--- src/rtl/if_fetch.sv ---
`default_nettype none
// ============================================================================
// Module   : if_fetch
// Purpose  : Instruction fetch stage. It drives a word-addressed PC into a
//            synchronous instruction ROM and registers the fetched word with
//            its own address. A decode stall is absorbed by a 1-entry skid
//            buffer. Branch redirects squash wrong-path words with a bubble.
// Config   : IF_PERF_CNT_EN - when defined, adds a saturating stall-cycle
//            counter on stall_cnt_o. When undefined, stall_cnt_o is tied to 0.
// Revision : 1.0 - initial release
// ============================================================================
module if_fetch #(
  parameter int                 W_INST = 32,
  parameter int                 W_PC   = 16,
  parameter logic [W_PC-1:0]    RST_PC = 16'h0000,
  parameter logic [W_INST-1:0]  BUBBLE = 32'hFE000000
) (
  input  logic              clk,
  input  logic              rst,
  input  logic              stall_i,
  input  logic              br_taken_i,
  input  logic [W_PC-1:0]   br_target_i,
  output logic              imem_req_o,
  output logic [W_PC-1:0]   imem_addr_o,
  input  logic [W_INST-1:0] imem_data_i,
  output logic [W_INST-1:0] inst_o,
  output logic [W_PC-1:0]   pc_value_o,
  output logic              valid_o,
  output logic [31:0]       stall_cnt_o
);

  typedef enum logic [1:0] {
    ST_RUN      = 2'd0,
    ST_STALL    = 2'd1,
    ST_REDIRECT = 2'd2
  } state_t;

  state_t              state_q, state_d;
  logic [W_PC-1:0]     pc_q, pc_d;
  logic [W_INST-1:0]   inst_q, inst_d;
  logic [W_PC-1:0]     pcv_q, pcv_d;
  logic                valid_q, valid_d;
  logic                skid_valid_q, skid_valid_d;
  logic [W_INST-1:0]   skid_inst_q, skid_inst_d;
  logic [W_PC-1:0]     skid_pc_q, skid_pc_d;
  logic                inflight_q, inflight_d;
  logic [W_PC-1:0]     inflight_pc_q, inflight_pc_d;
  logic                fetch;

  // Next-state logic: redirect beats stall; each ROM read carries its address as a tag.
  always_comb begin
    state_d       = state_q;
    pc_d          = pc_q;
    inst_d        = inst_q;
    pcv_d         = pcv_q;
    valid_d       = valid_q;
    skid_valid_d  = skid_valid_q;
    skid_inst_d   = skid_inst_q;
    skid_pc_d     = skid_pc_q;
    inflight_d    = inflight_q;
    inflight_pc_d = inflight_pc_q;
    fetch         = 1'b0;

    if (br_taken_i) begin
      // Any in-flight or buffered word is wrong-path; no read is issued this cycle.
      state_d      = ST_REDIRECT;
      pc_d         = br_target_i;
      inflight_d   = 1'b0;
      skid_valid_d = 1'b0;
      inst_d       = BUBBLE;
      valid_d      = 1'b0;
    end else begin
      case (state_q)
        ST_STALL: begin
          if (!stall_i) begin
            // The held word was accepted on this edge; replace it with the skid word or a bubble.
            if (skid_valid_q) begin
              inst_d  = skid_inst_q;
              pcv_d   = skid_pc_q;
              valid_d = 1'b1;
            end else begin
              inst_d  = BUBBLE;
              valid_d = 1'b0;
            end
            skid_valid_d = 1'b0;
            fetch        = 1'b1;
            state_d      = ST_RUN;
          end
        end
        default: begin
          // RUN and REDIRECT differ only in that REDIRECT never has a read in flight.
          if (stall_i) begin
            if (inflight_q) begin
              skid_valid_d = 1'b1;
              skid_inst_d  = imem_data_i;
              skid_pc_d    = inflight_pc_q;
            end
            inflight_d = 1'b0;
            state_d    = ST_STALL;
          end else begin
            if (inflight_q) begin
              inst_d  = imem_data_i;
              pcv_d   = inflight_pc_q;
              valid_d = 1'b1;
            end else begin
              inst_d  = BUBBLE;
              valid_d = 1'b0;
            end
            fetch   = 1'b1;
            state_d = ST_RUN;
          end
        end
      endcase

      if (fetch) begin
        pc_d          = pc_q + 1'b1;
        inflight_d    = 1'b1;
        inflight_pc_d = pc_q;
      end
    end
  end

  // ROM request is combinational so it drops in the same cycle the stall is seen.
  assign imem_req_o  = fetch & rst;
  assign imem_addr_o = pc_q;

  // State and output registers with asynchronous active-low reset.
  always_ff @(posedge clk or negedge rst) begin
    if (!rst) begin
      state_q       <= ST_RUN;
      pc_q          <= RST_PC;
      inst_q        <= BUBBLE;
      pcv_q         <= '0;
      valid_q       <= 1'b0;
      skid_valid_q  <= 1'b0;
      skid_inst_q   <= '0;
      skid_pc_q     <= '0;
      inflight_q    <= 1'b0;
      inflight_pc_q <= '0;
    end else begin
      state_q       <= state_d;
      pc_q          <= pc_d;
      inst_q        <= inst_d;
      pcv_q         <= pcv_d;
      valid_q       <= valid_d;
      skid_valid_q  <= skid_valid_d;
      skid_inst_q   <= skid_inst_d;
      skid_pc_q     <= skid_pc_d;
      inflight_q    <= inflight_d;
      inflight_pc_q <= inflight_pc_d;
    end
  end

  assign inst_o     = inst_q;
  assign pc_value_o = pcv_q;
  assign valid_o    = valid_q;

`ifdef IF_PERF_CNT_EN
  logic [31:0] stall_cnt_q, stall_cnt_d;

  // Saturating count of stalled cycles.
  always_comb begin
    stall_cnt_d = stall_cnt_q;
    if (stall_i && (stall_cnt_q != 32'hFFFF_FFFF)) begin
      stall_cnt_d = stall_cnt_q + 32'd1;
    end
  end

  // Counter register, cleared only by reset.
  always_ff @(posedge clk or negedge rst) begin
    if (!rst) begin
      stall_cnt_q <= 32'd0;
    end else begin
      stall_cnt_q <= stall_cnt_d;
    end
  end

  assign stall_cnt_o = stall_cnt_q;
`else
  assign stall_cnt_o = 32'h0;
`endif

endmodule
`default_nettype wire
--- config.mk ---
export PLATFORM = asap7
export DESIGN_NAME = if_fetch
export DESIGN_NICKNAME = d
export VERILOG_FILES = /design/src/rtl/if_fetch.sv
export SDC_FILE = /design/constraint.sdc
export NUM_CORES = 1
export LEC_CHECK = 0
export BUFFER_PORTS_ARGS = -buffer_cell BUFx2_ASAP7_75t_R
export CORE_MARGIN = 2.5
export CORE_UTILIZATION = 51
export CORNER = WC
export CTS_CLUSTER_DIAMETER = 25
export DETAILED_ROUTE_END_ITERATION = 10
export PLACE_DENSITY = 0.76
export SLEW_MARGIN = 40
export SYNTH_ARGS = -nofsm -noshare
export SYNTH_HDL_FRONTEND = slang
export SYNTH_SLANG_ARGS = --single-unit
export TNS_END_PERCENT = 100
--- constraint.sdc ---
# times in ps, capacitances in fF
create_clock -name clk -period 480 [get_ports clk]
set_clock_uncertainty 5 [all_clocks]
set_input_delay 96 -clock clk [delete_from_list [all_inputs] [get_ports clk]]
set_output_delay 96 -clock clk [all_outputs]
set_load 2 [all_outputs]
--- asap7_excerpts/config.mk ---
# Excerpt of asap7/config.mk
# A value set with ?= is a default, which the design's own settings replace.
export DONT_USE_CELLS          = *x1p*_ASAP7* *xp*_ASAP7*
export DONT_USE_CELLS          += SDF* ICG*
export IO_PLACER_H             ?= M4
export IO_PLACER_V             ?= M5
export MIN_ROUTING_LAYER       ?= M2
export MIN_CLK_ROUTING_LAYER   ?= M4
export MAX_ROUTING_LAYER       ?= M7
--- asap7_excerpts/tech.lef ---
# Excerpt of asap7/lef/asap7_tech_1x_201209.lef
LAYER M2
  TYPE ROUTING ;
  DIRECTION HORIZONTAL ;
  WIDTH 0.018 ;
  PITCH 0.045 0.036 ;
END M2
LAYER M3
  TYPE ROUTING ;
  DIRECTION VERTICAL ;
  PITCH 0.036 ;
  WIDTH 0.018 ;
END M3
LAYER M4
  TYPE ROUTING ;
  DIRECTION HORIZONTAL ;
  PITCH 0.048 ;
  WIDTH 0.024 ;
END M4
LAYER M5
  TYPE ROUTING ;
  DIRECTION VERTICAL ;
  PITCH 0.048 ;
  WIDTH 0.024 ;
END M5
LAYER M6
  TYPE ROUTING ;
  DIRECTION HORIZONTAL ;
  PITCH 0.064 ;
  WIDTH 0.032 ;
END M6
LAYER M7
  TYPE ROUTING ;
  DIRECTION VERTICAL ;
  PITCH 0.064 ;
  WIDTH 0.032 ;
  TYPE ROUTING ;
  DIRECTION VERTICAL ;
END M7
# Excerpt of asap7/lef/asap7sc7p5t_28_R_1x_220121a.lef
SITE asap7sc7p5t
  CLASS CORE ;
  SIZE 0.054 BY 0.270 ;
END asap7sc7p5t
--- asap7_excerpts/setRC.tcl ---
# Excerpt of asap7/setRC.tcl
# Resistance in kohm and capacitance in fF, per um of wire. Final timing uses extracted values instead.
set_layer_rc -layer M2 -resistance 4.62311E-02 -capacitance 1.84542E-01
set_layer_rc -layer M3 -resistance 3.63251E-02 -capacitance 1.53955E-01
set_layer_rc -layer M4 -resistance 2.03083E-02 -capacitance 1.89434E-01
set_layer_rc -layer M5 -resistance 1.93005E-02 -capacitance 1.71593E-01
set_layer_rc -layer M6 -resistance 1.18619E-02 -capacitance 1.76146E-01
set_layer_rc -layer M7 -resistance 1.25311E-02 -capacitance 1.47030E-01
set_wire_rc -signal -resistance 3.23151E-02 -capacitance 1.73323E-01
set_wire_rc -clock -resistance 5.13971E-02 -capacitance 1.44549E-01
--- asap7_excerpts/cells.lib ---
/* Parts of the Liberty data used for synthesis and timing (excerpt, values as in the source). It
   holds, for a selection of cell families, the type with the most total area after synthesis of run
   1. It also covers part of the worst setup path after layout of run 1. Delay tables are given for
   some arcs of that path. All files have the units and conditions of the first. Everything else is
   left out. */
/* asap7/lib/NLDM/asap7sc7p5t_AO_RVT_SS_nldm_211120.lib.gz */
library (asap7sc7p5t_AO_RVT_SS_nldm_211120) {
  delay_model : table_lookup;
  capacitive_load_unit (1,ff);
  leakage_power_unit : "1pW";
  time_unit : "1ps";
  voltage_unit : "1V";
  nom_temperature : 100;
  nom_voltage : 0.63;
  operating_conditions (PVT_0P63V_100C) {
    process : 1;
    temperature : 100;
    voltage : 0.63;
  }
  cell (AOI21x1_ASAP7_75t_R) {
    area : 0.11664;
    leakage_power () {
      value : 1808.77;
    }
    pin (Y) {
      direction : output;
      function : "(!A1 * !B) + (!A2 * !B)";
    }
    pin (A1) {
      direction : input;
      capacitance : 1.02945;
    }
    pin (A2) {
      direction : input;
      capacitance : 0.885352;
    }
    pin (B) {
      direction : input;
      capacitance : 1.06635;
    }
  }
}
/* asap7/lib/NLDM/asap7sc7p5t_INVBUF_RVT_SS_nldm_220122.lib.gz */
library (asap7sc7p5t_INVBUF_RVT_SS_nldm_211120) {
  lu_table_template (delay_template_7x7_x1) {
    variable_1 : input_net_transition;
    variable_2 : total_output_net_capacitance;
  }
  cell (BUFx2_ASAP7_75t_R) {
    area : 0.0729;
    leakage_power () {
      value : 1885.9;
    }
    pin (Y) {
      direction : output;
      function : "A";
      timing () {
        related_pin : "A";
        timing_sense : positive_unate;
        timing_type : combinational;
        cell_rise (delay_template_7x7_x1) {
          index_1 ("5, 10, 20, 40, 80, 160, 320");
          index_2 ("1.44, 2.88, 5.76, 11.52, 23.04, 46.08, 92.16");
          values ( \
            "24.4071, 29.7048, 39.3654, 58.0474, 95.0163, 168.819, 316.285", \
            "26.3042, 31.6256, 41.1868, 59.9505, 96.839, 170.67, 318.201", \
            "29.897, 35.1704, 44.8399, 63.53, 100.531, 174.337, 321.807", \
            "36.702, 41.9959, 51.6744, 70.2806, 107.291, 181.112, 328.579", \
            "46.8935, 52.3365, 62.1418, 80.8792, 117.768, 191.583, 339.081", \
            "60.9308, 66.7068, 76.5867, 95.437, 132.318, 205.994, 353.48", \
            "79.8397, 86.3696, 96.8407, 115.442, 152.355, 226.391, 373.977" \
          );
        }
      }
    }
    pin (A) {
      direction : input;
      capacitance : 0.5065;
    }
  }
  cell (INVx1_ASAP7_75t_R) {
    area : 0.04374;
    leakage_power () {
      value : 707.158;
    }
    pin (Y) {
      direction : output;
      function : "!A";
      timing () {
        related_pin : "A";
        timing_sense : negative_unate;
        timing_type : combinational;
        cell_rise (delay_template_7x7_x1) {
          index_1 ("5, 10, 20, 40, 80, 160, 320");
          index_2 ("0.72, 1.44, 2.88, 5.76, 11.52, 23.04, 46.08");
          values ( \
            "9.93603, 14.6233, 23.8787, 42.3144, 79.1168, 152.711, 299.817", \
            "11.7055, 16.4251, 25.6911, 44.1006, 80.8881, 154.471, 301.598", \
            "15.21, 20.0288, 29.3156, 47.7034, 84.4857, 158.116, 305.027", \
            "20.1677, 26.8262, 36.9058, 55.3468, 92.0173, 165.379, 312.396", \
            "26.7299, 36.0015, 49.924, 70.5385, 107.323, 180.453, 327.172", \
            "35.0102, 47.861, 67.3146, 96.2208, 137.845, 211.234, 357.597", \
            "45.5214, 63.2034, 89.6068, 130.32, 188.379, 272.288, 419.513" \
          );
        }
      }
    }
    pin (A) {
      direction : input;
      capacitance : 0.578766;
    }
  }
}
/* asap7/lib/NLDM/asap7sc7p5t_OA_RVT_SS_nldm_211120.lib.gz */
library (asap7sc7p5t_OA_RVT_SS_nldm_211120) {
  cell (OAI22x1_ASAP7_75t_R) {
    area : 0.1458;
    leakage_power () {
      value : 2409.13;
    }
    pin (Y) {
      direction : output;
      function : "(!A1 * !A2) + (!B1 * !B2)";
    }
    pin (A1) {
      direction : input;
      capacitance : 0.986373;
    }
    pin (A2) {
      direction : input;
      capacitance : 1.12479;
    }
    pin (B1) {
      direction : input;
      capacitance : 0.900174;
    }
    pin (B2) {
      direction : input;
      capacitance : 1.03847;
    }
  }
}
/* asap7/lib/NLDM/asap7sc7p5t_SEQ_RVT_SS_nldm_220123.lib */
library (asap7sc7p5t_SEQ_RVT_SS_nldm_220123) {
  lu_table_template (delay_template_7x7) {
    variable_1 : input_net_transition;
    variable_2 : total_output_net_capacitance;
  }
  cell (DFFASRHQNx1_ASAP7_75t_R) {
    area : 0.37908;
    leakage_power () {
      value : 4004.39;
    }
    pin (QN) {
      direction : output;
      function : "IQN";
      timing () {
        related_pin : "CLK";
        timing_sense : non_unate;
        timing_type : rising_edge;
        cell_fall (delay_template_7x7) {
          index_1 ("5, 10, 20, 40, 80, 160, 320");
          index_2 ("0.72, 1.44, 2.88, 5.76, 11.52, 23.04, 46.08");
          values ( \
            "80.3453, 89.6984, 103.894, 124.444, 157.11, 215.258, 327.35", \
            "82.1774, 91.5516, 105.75, 126.286, 158.988, 217.08, 329.112", \
            "85.879, 95.2297, 109.433, 129.978, 162.66, 220.817, 332.963", \
            "92.7843, 102.134, 116.347, 136.878, 169.595, 227.733, 339.94", \
            "103.8, 113.186, 127.4, 147.952, 180.674, 238.76, 350.848", \
            "119.48, 128.851, 143.06, 163.615, 196.357, 254.443, 366.515", \
            "141.763, 151.05, 165.217, 185.76, 218.484, 276.574, 388.898" \
          );
        }
      }
    }
    pin (CLK) {
      direction : input;
      capacitance : 0.433982;
    }
    pin (D) {
      direction : input;
      capacitance : 0.527811;
    }
    pin (RESETN) {
      direction : input;
      capacitance : 0.704025;
    }
    pin (SETN) {
      direction : input;
      capacitance : 1.02641;
    }
    ff (IQN,IQNN) {
      clear : "!SETN";
      clocked_on : "CLK";
      next_state : "!D";
      preset : "!RESETN";
    }
  }
}
# Word level (Yosys, flattened, before mapping)
# Index checks and enable logic that the tools add are counted.
# W data, S select, Z words.
# totals
reg_bits	133
in_bits	52
output_inout_bits	98
wordCells	65
# op_classes
addsub	1
n_eq_ne	5
muxes	35
bitwise_logic	4
reduce_logical	10
# op_table
op	count
$mux W32	6
$mux W16	7
$mux W1	19
$add A16 B1 Y16 const B	1
$reduce_bool A3 Y1	3
$reduce_and A4 Y1	2
$mux W2	3
$ne A3 B3 Y1 const B	2
$reduce_and A2 Y1	2
$reduce_bool A2 Y1	2
$not A1 Y1	3
$reduce_and A3 Y1	1
$eq A2 B1 Y1 const B	1
$ne A2 B1 Y1 const B	1
$ne A2 B2 Y1 const B	1
$and A1 B1 Y1	1

# Longest topological paths before layout
# Gate-level depths: netlist of run 1.
# logic_depth
depth_word	4
ltp_mapped	7
mapped_depth_nobuf	4

# Least setup slack after synthesis of run 1
# OpenSTA, ideal clock, no wires.
# synth_timing
kind	input port to flip-flop
start	in stall_i
end	reg pc_q[14], in the netlist imem_addr_o[14]
arrival_time_ps	459.3
required_time_ps	464.4
path_slack_ps	5.1
stages	7
cell_sequence	BUFx6f -> OR5x1 -> BUFx6f -> OR4x1 -> OR4x1 -> OA211x2 -> BUFx6f
# synth_via
elab_chain_len	3
# synth_lines
element	line	source
from (decl)	20	input logic stall_i,
$mux W1	75, 92	
$mux W1	64	if (br_taken_i) begin
$reduce_bool A2 Y1 (no source line)	n/a	
to (signal assigned)	142	pc_q <= pc_d;
to (decl)	39	logic [W_PC-1:0] pc_q, pc_d;
# No other way between the ends. The select of a mux whose other input is x is not followed.
# A chain may end at the register's enable or synchronous reset.

# Worst setup path after layout of run 1
# layout_timing
start	reg pc_q[13], in the netlist imem_addr_o[13]
end	out imem_addr_o[13]
# layout_rtl
element	line	source
to (decl)	24	output logic [W_PC-1:0] imem_addr_o,
# No word-level cell between the ends.

# Use of the excerpt's cells after synthesis of run 1
# synth_cells_by_type
lib_cell	count	total_area_um2
DFFASRHQNx1	133	50.418
BUFx2	84	6.124
AOI21x1	44	5.132
INVx1	117	5.118
OAI22x1	32	4.666
other types (25)	266	28.052
total	676	99.508

# Cell delays on the worst setup path of the routed design of run 1
# Extracted parasitics: loads include the wires, and delays are computed at the effective capacitance, not at the whole load.
# layout_path_start
kind	flip-flop to output port
launch_clock_arrival_ps	122.4
# layout_path_arcs
lib_cell	pins	edge_in_out	input_wire_delay_ps	input_slew_ps	load_cap_fF	cell_delay_ps
DFFASRHQNx1	CLK->QN	rise->fall	0.0	22.2	4.30	120.0
INVx1	A->Y	fall->rise	0.3	76.8	2.72	47.2
BUFx2	A->Y	rise->rise	0.3	57.6	2.54	45.2
# layout_path_end
arrival_time_ps	335.6
required_time_ps	379.0
path_slack_ps	43.4

==> results_dict.tcl, run 1 <==
set metrics [dict create \
    p_leak_nw 1117 \
    slew_viol_final 0 \
    track_usage_pct 7.360 \
    cts_sinks 133 \
    avgSynthCellArea_um2 0.1472 \
    nets 983 \
    r2r-start "imem_addr_o[3]" \
    cp_slowest_cell "DFFASRHQNx1" \
    r2r_setup_slack_ps 59 \
    cp_slowest_stage_delay_ps 120 \
    arrival_ps 336 \
    holdPathStages 2 \
    start_util_pct 53.11 \
    status "completed" \
    final-hold-violation-count 0 \
    synth_fa_ha_area_share_pct 0 \
    crit_fanout 5 \
    vdd_drop_max_mv 3.054 \
    placementRows 50 \
    post-dp-hpwl_um 1645 \
    diodes 0 \
    worstMarginPinSlew_ps 169.8 \
    relSlewSlack_pct 46.95 \
    antenna_left 0 \
    cts_buffers 17 \
    cts_tree "built" \
    crit-reg2reg-capture "imem_addr_o[14]" \
    first_iter_violations 187 \
    period_minus_slack_ps 436.6 \
    rsz0062_at_grt "false" \
    path_cells "INVx1, BUFx2" \
    root_buffer "BUFx4" \
    place_congestion 0.5404 \
    grt.overflow.total 0 \
    ff2ff_path_depth 4 \
    wl_um 2200 \
    p_per_area_mw_per_mm2 5744 \
    clkLatencyLatePin_ps 123 \
    vias 6967 \
    cap_violations 0 \
    fmax_mhz 2290 \
    htreeDepth 4 \
    dr.pass1.iters 4 \
    worstSetupPathType "flip-flop to output pin" \
    hp-start "br_taken_i" \
    vias_per_cell 6.680 \
    total_power_uw 694.3 \
    core_um2 187.4 \
    min_period_over_period_pct 90.97 \
    yosysWarningCount 1 \
    final_layout_size_suffix_gt1_share_pct 27.25 \
    synth-xor-area-share_pct 1.289 \
    cp.required_ps 379 \
    die-area_um2 359.8 \
    die_h_um 18.97 \
    drc 0 \
    n_fill_cell 1030 \
    first_global_vias 6254 \
    yosys.area_share.simple_pct 11.16 \
    holdPathEnd "state_q[1]" \
    setup_viol 0 \
    synth-compound-area-share_pct 25.05 \
    cts.clk_slew.worst_paths_ps 22 \
    avgRoutedWirePerCell_um 2.109 \
    io_buffer_count 117 \
    grt_pass1_wl_um 3450 \
    syn_inst 676 \
    ctsLongestPathBuffers 2 \
    ys_seq_area_share_pct 50.67 \
    syn2layout_area_growth_pct 21.47 \
    synth-seq-cells 133 \
    start_kind "flip-flop" \
    async_flop_share_pct 100.0 \
    synth_ff_type "DFFASRHQNx1" \
    synth_comb_area_leader "compound AO/OA/AOI/OAI gates" \
    design.portCount 150 \
    grt_max_degree 53 \
    die_w_um 18.97 \
    fin_setup_tns_ps 0 \
    synth.distinct_cells 30 \
    crit_path_end_kind "output pin" \
    synth_area_um2 99.51 \
    hold_class "primary input to flip-flop" \
]
## worst max path at each step
stage	from	end	slack [ps]	depth (start not counted)
2_1_floorplan	stall_i	imem_addr_o[14]	5	7
3_3_place_gp	stall_i	imem_addr_o[14]	41	5
3_5_place_dp	stall_i	imem_addr_o[14]	37	5
4_1_cts	imem_addr_o[13]	imem_addr_o[13]	40	2
5_1_grt	imem_addr_o[13]	imem_addr_o[13]	26	2
6_report	imem_addr_o[13]	imem_addr_o[13]	43	2
## state kept, by name, indices dropped and copies added, names as in the netlist
signal,count
pc_value_o,16
inst_o,32
skid_pc_q,16
inflight_pc_q,16
skid_inst_q,32
imem_addr_o,16
inflight_q,1
skid_valid_q,1
valid_o,1
state_q,2
## cell usage after synthesis (all sizes together), types with 7 or more instances
library cell,n,area share [%]
NAND2,19,1.7
AO221,16,2.3
AO21,21,1.8
AND3,51,4.5
OR4,7,0.73
BUF,87,6.6
DFFASRHQN,133,51
INV,117,5.1
AOI22,7,1.0
AOI21,44,5.2
OAI21,23,2.7
AO22,26,3.4
AND2,14,1.2
OA21,32,3.3
OR3,24,2.1
OAI22,32,4.7
XNOR2,7,1.1
## final cells by class
cell class                      count  area (um2)  area share (%)
Timing Repair Buffer              160       12.85           10.63
Multi-Input combinational cell    337       37.34           30.89
Clock inverter                     10      0.8456          0.6996
Tap cell                          100       2.916           2.413
Inverter                          117       5.132           4.246
Clock buffer                       21       4.155           3.438
Sequential cell                   133       50.42           41.71
Tie cell                          165       7.217           5.971
## routing by layer
metal	GRT usage, %	vias to the layer above	wire length (um)
M3	13.46	487	998
M7	0	-	0
M2	16.29	3803	804
M1	-	2583	-
M5	2.755	0	113
M6	0	0	0
M4	3.769	94	284
## where the power goes
part | switching [mW] | internal (mW) | total, mW
registers | 0.0290 | 0.268 | 0.297
logic | 0.0780 | 0.0644 | 0.143
clock network | 0.105 | 0.148 | 0.254
total | 0.212 | 0.481 | 0.694
## logic make-up (layout without fill, tap and decap cells)
family	count (synthesis)	in the layout
DFF	133	133
other	2	165
AOI/OAI and AO/OA	205	205
and+or+nand+nor	124	124
xor gates and xnor gates	8	8
buffers and inverters	204	308
## what timing repair did
item,CTS,global route
gates resized for setup,0,0
hold buffers,8,0
endpoints found under the hold margin,27,0
setup buffers,0,0
## worst max-delay path, delay by kind of cell, from the launching register on
kind / cells / cell delay, ps
buf+inv: 2 / 92
flops: 1 / 120
## cell usage in the layout (no fill, tap or decap), drive strengths merged, types with 3 or more instances in the layout
cell	Yosys	final
AND2	14	14
AND3	51	51
AO21	21	21
AO22	26	26
AO221	16	16
AOI21	44	44
AOI22	7	7
BUF	87	181
DFFASRHQN	133	133
INV	117	127
NAND2	19	19
OA21	32	32
OA211	3	3
OAI21	23	23
OAI22	32	32
OR2	4	4
OR3	24	24
OR4	7	7
OR5	3	3
TIEHI	1	133
TIELO	1	32
XNOR2	7	7
## per-stage QoR
stage          setup WS [ps]  cell area, um2  cells  utilization [%]  hold slack, ps
2_1_floorplan          5.083           106.6    839                -           48.16
4_1_cts                39.75           120.9   1043            64.51           3.534
6_report               43.35           120.9   1043            64.51           6.859
3_5_place_dp           37.13           115.3   1004            61.53           78.71
5_1_grt                26.29           120.9   1043            64.51           1.082
3_3_place_gp           41.27           114.1    998            60.88           78.19
Power figures use the tool's default switching activity.
==> inputs of run 2 (changes only) <==
--- a/config.mk
+++ b/config.mk
@@ -11,7 +11,7 @@
 export CORNER = WC
 export CTS_CLUSTER_DIAMETER = 25
 export DETAILED_ROUTE_END_ITERATION = 10
-export PLACE_DENSITY = 0.76
+export PLACE_DENSITY = 0.78
 export SLEW_MARGIN = 40
 export SYNTH_ARGS = -nofsm -noshare
 export SYNTH_HDL_FRONTEND = slang
==> run 2 against run 1 <==
Compared with the run above: via count increased by 0.33%; power increased by 1.1%; cell area about the same; clock power increased by 3%; fmax increased by 1.5%; largest power group unchanged.
==> results_dict.tcl, run 2 (same netlist as run 1, synthesis figures left out) <==
set metrics [dict create \
    relSlewSlack_pct 45.03 \
    combPwrFrac_pct 20.2 \
    htreeDepth 4 \
    cts_sinks 133 \
    clkLatencyLatePin_ps 123 \
    ctsLongestPathBuffers 2 \
    antenna_left 0 \
    switching_share_pct 30.05 \
    clockPowerShare_pct 37.3 \
    p_leak_nw 1126 \
    crit_fanout 5 \
    cts_tree "built" \
    post-dp-hpwl_um 1614 \
    track_usage_pct 7.392 \
    worstSetupPathType "flip-flop to output pin" \
    grt_use_m4_pct 3.318 \
    wl_um 2194 \
    diodes 0 \
    die_h_um 18.97 \
    grt.overflow.total 0 \
    root_buffer "BUFx4" \
    die_w_um 18.97 \
    start_util_pct 53.11 \
    final_layout_size_suffix_gt1_share_pct 27.02 \
    grt_pass1_wl_um 3456 \
    design.portCount 150 \
    final_common_cell "BUFx2" \
    vias_per_cell 6.721 \
    busiest_layer "M2" \
    start_kind "flip-flop" \
    dr.pass1.iters 4 \
    mostFrequentLayoutCells "136 x BUFx2, 133 x DFFASRHQNx1, 133 x TIEHIx1" \
    worstMarginPinSlew_ps 175.9 \
    crit_path_end_kind "output pin" \
    slew_viol_final 0 \
    rsz0062_at_grt "false" \
    p_sw_uw 211.0 \
    cap_violations 0 \
    cts_setup_buffers 0 \
    fin_setup_tns_ps 0 \
    vias 6990 \
    dp_slack_ps 40.61 \
    grt_max_degree 54 \
    nets 979 \
    arrival_ps 329 \
    vdd_drop_max_mv 2.032 \
    place_congestion 0.5558 \
    cp.required_ps 379 \
    total_power_uw 702.0 \
    hold_class "primary input to flip-flop" \
    worst_slack_ps 49.71 \
    use_m2_pct 16.52 \
    first_iter_violations 209 \
    first_global_vias 6440 \
    avgRoutedWirePerCell_um 2.110 \
    fmax_mhz 2324 \
    cts.clk_slew.worst_paths_ps 23 \
    m3_usage_pct 13.24 \
    setup_viol 0 \
    cts_buffers 17 \
    min_period_over_period_pct 89.64 \
    period_minus_slack_ps 430.3 \
    placementRows 50 \
    status "completed" \
    final-hold-violation-count 0 \
    seq_power_share_pct 42.5 \
    drc 0 \
    power.internal_uw 489.9 \
    die-area_um2 359.8 \
    syn2layout_area_growth_pct 21.44 \
    core_um2 187.4 \
    p_per_area_mw_per_mm2 5809 \
    io_buffer_count 117 \
]
## run 2: changes by cell type in the layout (fill, tap and decap cells not counted), sizes merged
cell,previous run,this run
INV,127,125
BUF,181,180
## run 2: routing by layer
layer | part of all wire (%) | wire, um | up-vias
M1 | - | - | 2576
M2 | 36 | 795 | 3807
M3 | 45 | 980 | 499
M4 | 13 | 277 | 108
M5 | 6.4 | 140 | 0
M6 | 0 | 0 | 0
M7 | 0 | 0 | -
## run 2: what timing repair did
item                                   4_1_cts  5_1_grt
hold buffers                                 9        0
endpoints found under the hold margin       46        0
resized for setup                            0        0
## run 2: worst paths after layout
check	slack [ps]	startpoint	to	cells past startpoint
max reg2reg	57	imem_addr_o[1]	imem_addr_o[14]	4
min reg2reg	79	inst_o[29]	inst_o[29]	1
min	9	imem_data_i[30]	inst_o[30]	3
max	50	imem_addr_o[13]	imem_addr_o[13]	2
min in group asynchronous	17	rst	pc_value_o[3]	3
max in group asynchronous	232	rst	inst_o[25]	6
## run 2: worst max-delay path: stages (launching register included)
cell	delay (ps)
DFFASRHQNx1	118
INVx1	45
BUFx2	44
## run 2: final cells by class
cell class | instances | area [um2]
repair buffers | 156 | 12.57
well taps | 100 | 2.916
clock buffers | 24 | 4.505
flip-flops and latches | 133 | 50.42
inverters | 117 | 5.132
clock inverters | 8 | 0.7436
tie cells | 165 | 7.217
multi-input cells | 337 | 37.34
fillers | 1009 | 66.51
## run 2: metrics by stage
step	utilization, %	cells	area [um2]	hold WS [ps]
2_1_floorplan	-	839	106.6	48.16
3_3_place_gp	60.66	992	113.7	77.94
3_5_place_dp	61.10	997	114.5	79.08
4_1_cts	64.25	1038	120.4	5.928
5_1_grt	64.50	1040	120.8	2.908
6_report	64.50	1040	120.8	9.433
## run 2: power groups by stage
stage | clock network (mW) | registers (mW) | logic, mW
3_3_place_gp | 0 | 0.302 | 0.137
3_5_place_dp | 0 | 0.303 | 0.140
5_1_grt | 0.273 | 0.301 | 0.152
2_1_floorplan | 0 | 0.299 | 0.106
4_1_cts | 0.264 | 0.298 | 0.142
6_report | 0.262 | 0.298 | 0.142
==> inputs of run 3 (changes only) <==
--- a/config.mk
+++ b/config.mk
@@ -5,7 +5,7 @@
 export SDC_FILE = /design/constraint.sdc
 export NUM_CORES = 1
 export LEC_CHECK = 0
-export BUFFER_PORTS_ARGS = -buffer_cell BUFx2_ASAP7_75t_R
+export BUFFER_PORTS_ARGS = -buffer_cell BUFx4_ASAP7_75t_R
 export CORE_MARGIN = 2.5
 export CORE_UTILIZATION = 51
 export CORNER = WC
==> run 3 against run 2 <==
Compared with the run above: worst setup slack got worse by 8.7 ps; final cell count down 0.87%; global-route usage barely moved; critical path depth unchanged; register-to-register slack barely moved; critical endpoint unchanged; sequential cell count stayed put; sequential share of layout area down 0.89 points.
==> results_dict.tcl, run 3 (same netlist as run 1, synthesis figures left out) <==
set metrics [dict create \
    status "completed" \
    fin_area_um2 123.5 \
    grt.overflow.total 0 \
    start_kind "flip-flop" \
    die_w_um 18.97 \
    min_period_over_period_pct 91.45 \
    placementRows 50 \
    p_leak_nw 1218 \
    design.portCount 150 \
    rsz0062_at_grt "false" \
    fmax_mhz 2278 \
    worstMarginPinSlew_ps 169.6 \
    cp.required_ps 379 \
    p_per_area_mw_per_mm2 5815 \
    vdd_drop_max_mv 2.111 \
    holdPathEnd "imem_addr_o[6]" \
    vias_per_cell 6.833 \
    r2r_setup_slack_ps 56 \
    slew_viol_final 0 \
    seq_area_um2 50.42 \
    setup_viol 0 \
    cap_violations 0 \
    multiInputGateArea_um2 37.34 \
    cts_setup_buffers 0 \
    cts.clk_slew.worst_paths_ps 22 \
    die-area_um2 359.8 \
    total_power_uw 717.9 \
    final-hold-violation-count 0 \
    cts_tree "built" \
    root_buffer "BUFx4" \
    cts_sinks 133 \
    first_iter_violations 236 \
    crit-reg2reg-capture "imem_addr_o[14]" \
    clkLatencyLatePin_ps 123 \
    core_um2 187.4 \
    wl_um 2189 \
    fin_setup_tns_ps 0 \
    avgRoutedWirePerCell_um 2.123 \
    io_buffer_count 117 \
    worstSetupPathType "flip-flop to output pin" \
    crit_fanout 5 \
    ctsLongestPathBuffers 2 \
    hp-start "br_target_i[6]" \
    wl_m4_um 280 \
    period_minus_slack_ps 438.9 \
    nets 971 \
    holdPathStages 2 \
    start_util_pct 53.11 \
    cts_buffers 17 \
    relSlewSlack_pct 47.01 \
    diodes 0 \
    n_fill_cell 999 \
    grt_max_degree 63 \
    die_h_um 18.97 \
    dr.pass1.iters 4 \
    mostFrequentLayoutCells "133 x DFFASRHQNx1, 133 x TIEHIx1, 117 x BUFx4" \
    wl_m3_um 968 \
    grt_pass1_wl_um 3440 \
    post-dp-hpwl_um 1585 \
    syn2layout_area_growth_pct 24.07 \
    drc 0 \
    antenna_left 0 \
    first_global_vias 6193 \
    hold_class "primary input to flip-flop" \
    vias 7045 \
    ff2ff_path_depth 4 \
    place_congestion 0.5411 \
    dpl_cell_area_um2 117.1 \
    crit_path_end_kind "output pin" \
    final_layout_size_suffix_gt1_share_pct 26.32 \
    wl_m2_um 814 \
    r2r-start "imem_addr_o[3]" \
    top_layer "M5" \
    track_usage_pct 7.398 \
    htreeDepth 4 \
    arrival_ps 338 \
]
run 3: cell types whose count changed in the layout (fill, tap and decap cells not counted), sizes merged:
cell	change
INV	-4
BUF	-5
run 3: layout make-up:
type                    count  area share [%]
flip-flops and latches    133           40.84
clock buffers              27           4.015
tie cells                 165           5.846
clock inverters             4          0.2952
repair buffers            148           12.25
multi-input cells         337           30.24
well taps                 100           2.362
inverters                 117           4.157
run 3: layer usage:
metal	global-route usage [%]	up-vias
M5	3.251	0
M7	0	-
M4	3.307	106
M6	0	0
M2	17.39	3872
M1	-	2559
M3	12.69	508
run 3: worst max path at each step:
stage / startpoint / to / slack, ps
floorplan: stall_i / imem_addr_o[14] / 5
global placement: stall_i / imem_addr_o[14] / 45
detailed placement: stall_i / imem_addr_o[12] / 41
CTS: imem_addr_o[4] / imem_addr_o[4] / 35
global route: imem_addr_o[13] / imem_addr_o[13] / 23
finish: imem_addr_o[13] / imem_addr_o[13] / 41
run 3: power by group:
group | leakage [nW] | internal, mW | switching (mW)
Sequential | 331 | 0.268 | 0.0294
Combinational | 781 | 0.0746 | 0.0772
Clock | 106 | 0.168 | 0.0996
Total | 1220 | 0.510 | 0.206
run 3: timing repair:
action                                 in CTS  in global routing
hold buffers                                3                  2
gates resized for setup                     0                  0
endpoints found under the hold margin      20                  2
run 3: per-stage QoR:
| step | utilization, % | hold WS (ps) | setup slack, ps | instances |
|---|---|---|---|---|
| after floorplan | - | 48.16 | 5.083 | 839 |
| after global placement | 62.51 | 78.14 | 45.48 | 993 |
| after detailed placement | 62.52 | 79.05 | 41.21 | 993 |
| after CTS | 65.48 | 3.996 | 34.79 | 1027 |
| after global routing | 65.90 | 0.1412 | 23.29 | 1031 |
| final | 65.90 | 8.424 | 41.05 | 1031 |
run 3: worst max-delay path, cell delays in order, from the launching register on:
cell,delay (ps)
DFFASRHQNx1,118
INVx1,47
BUFx4,51
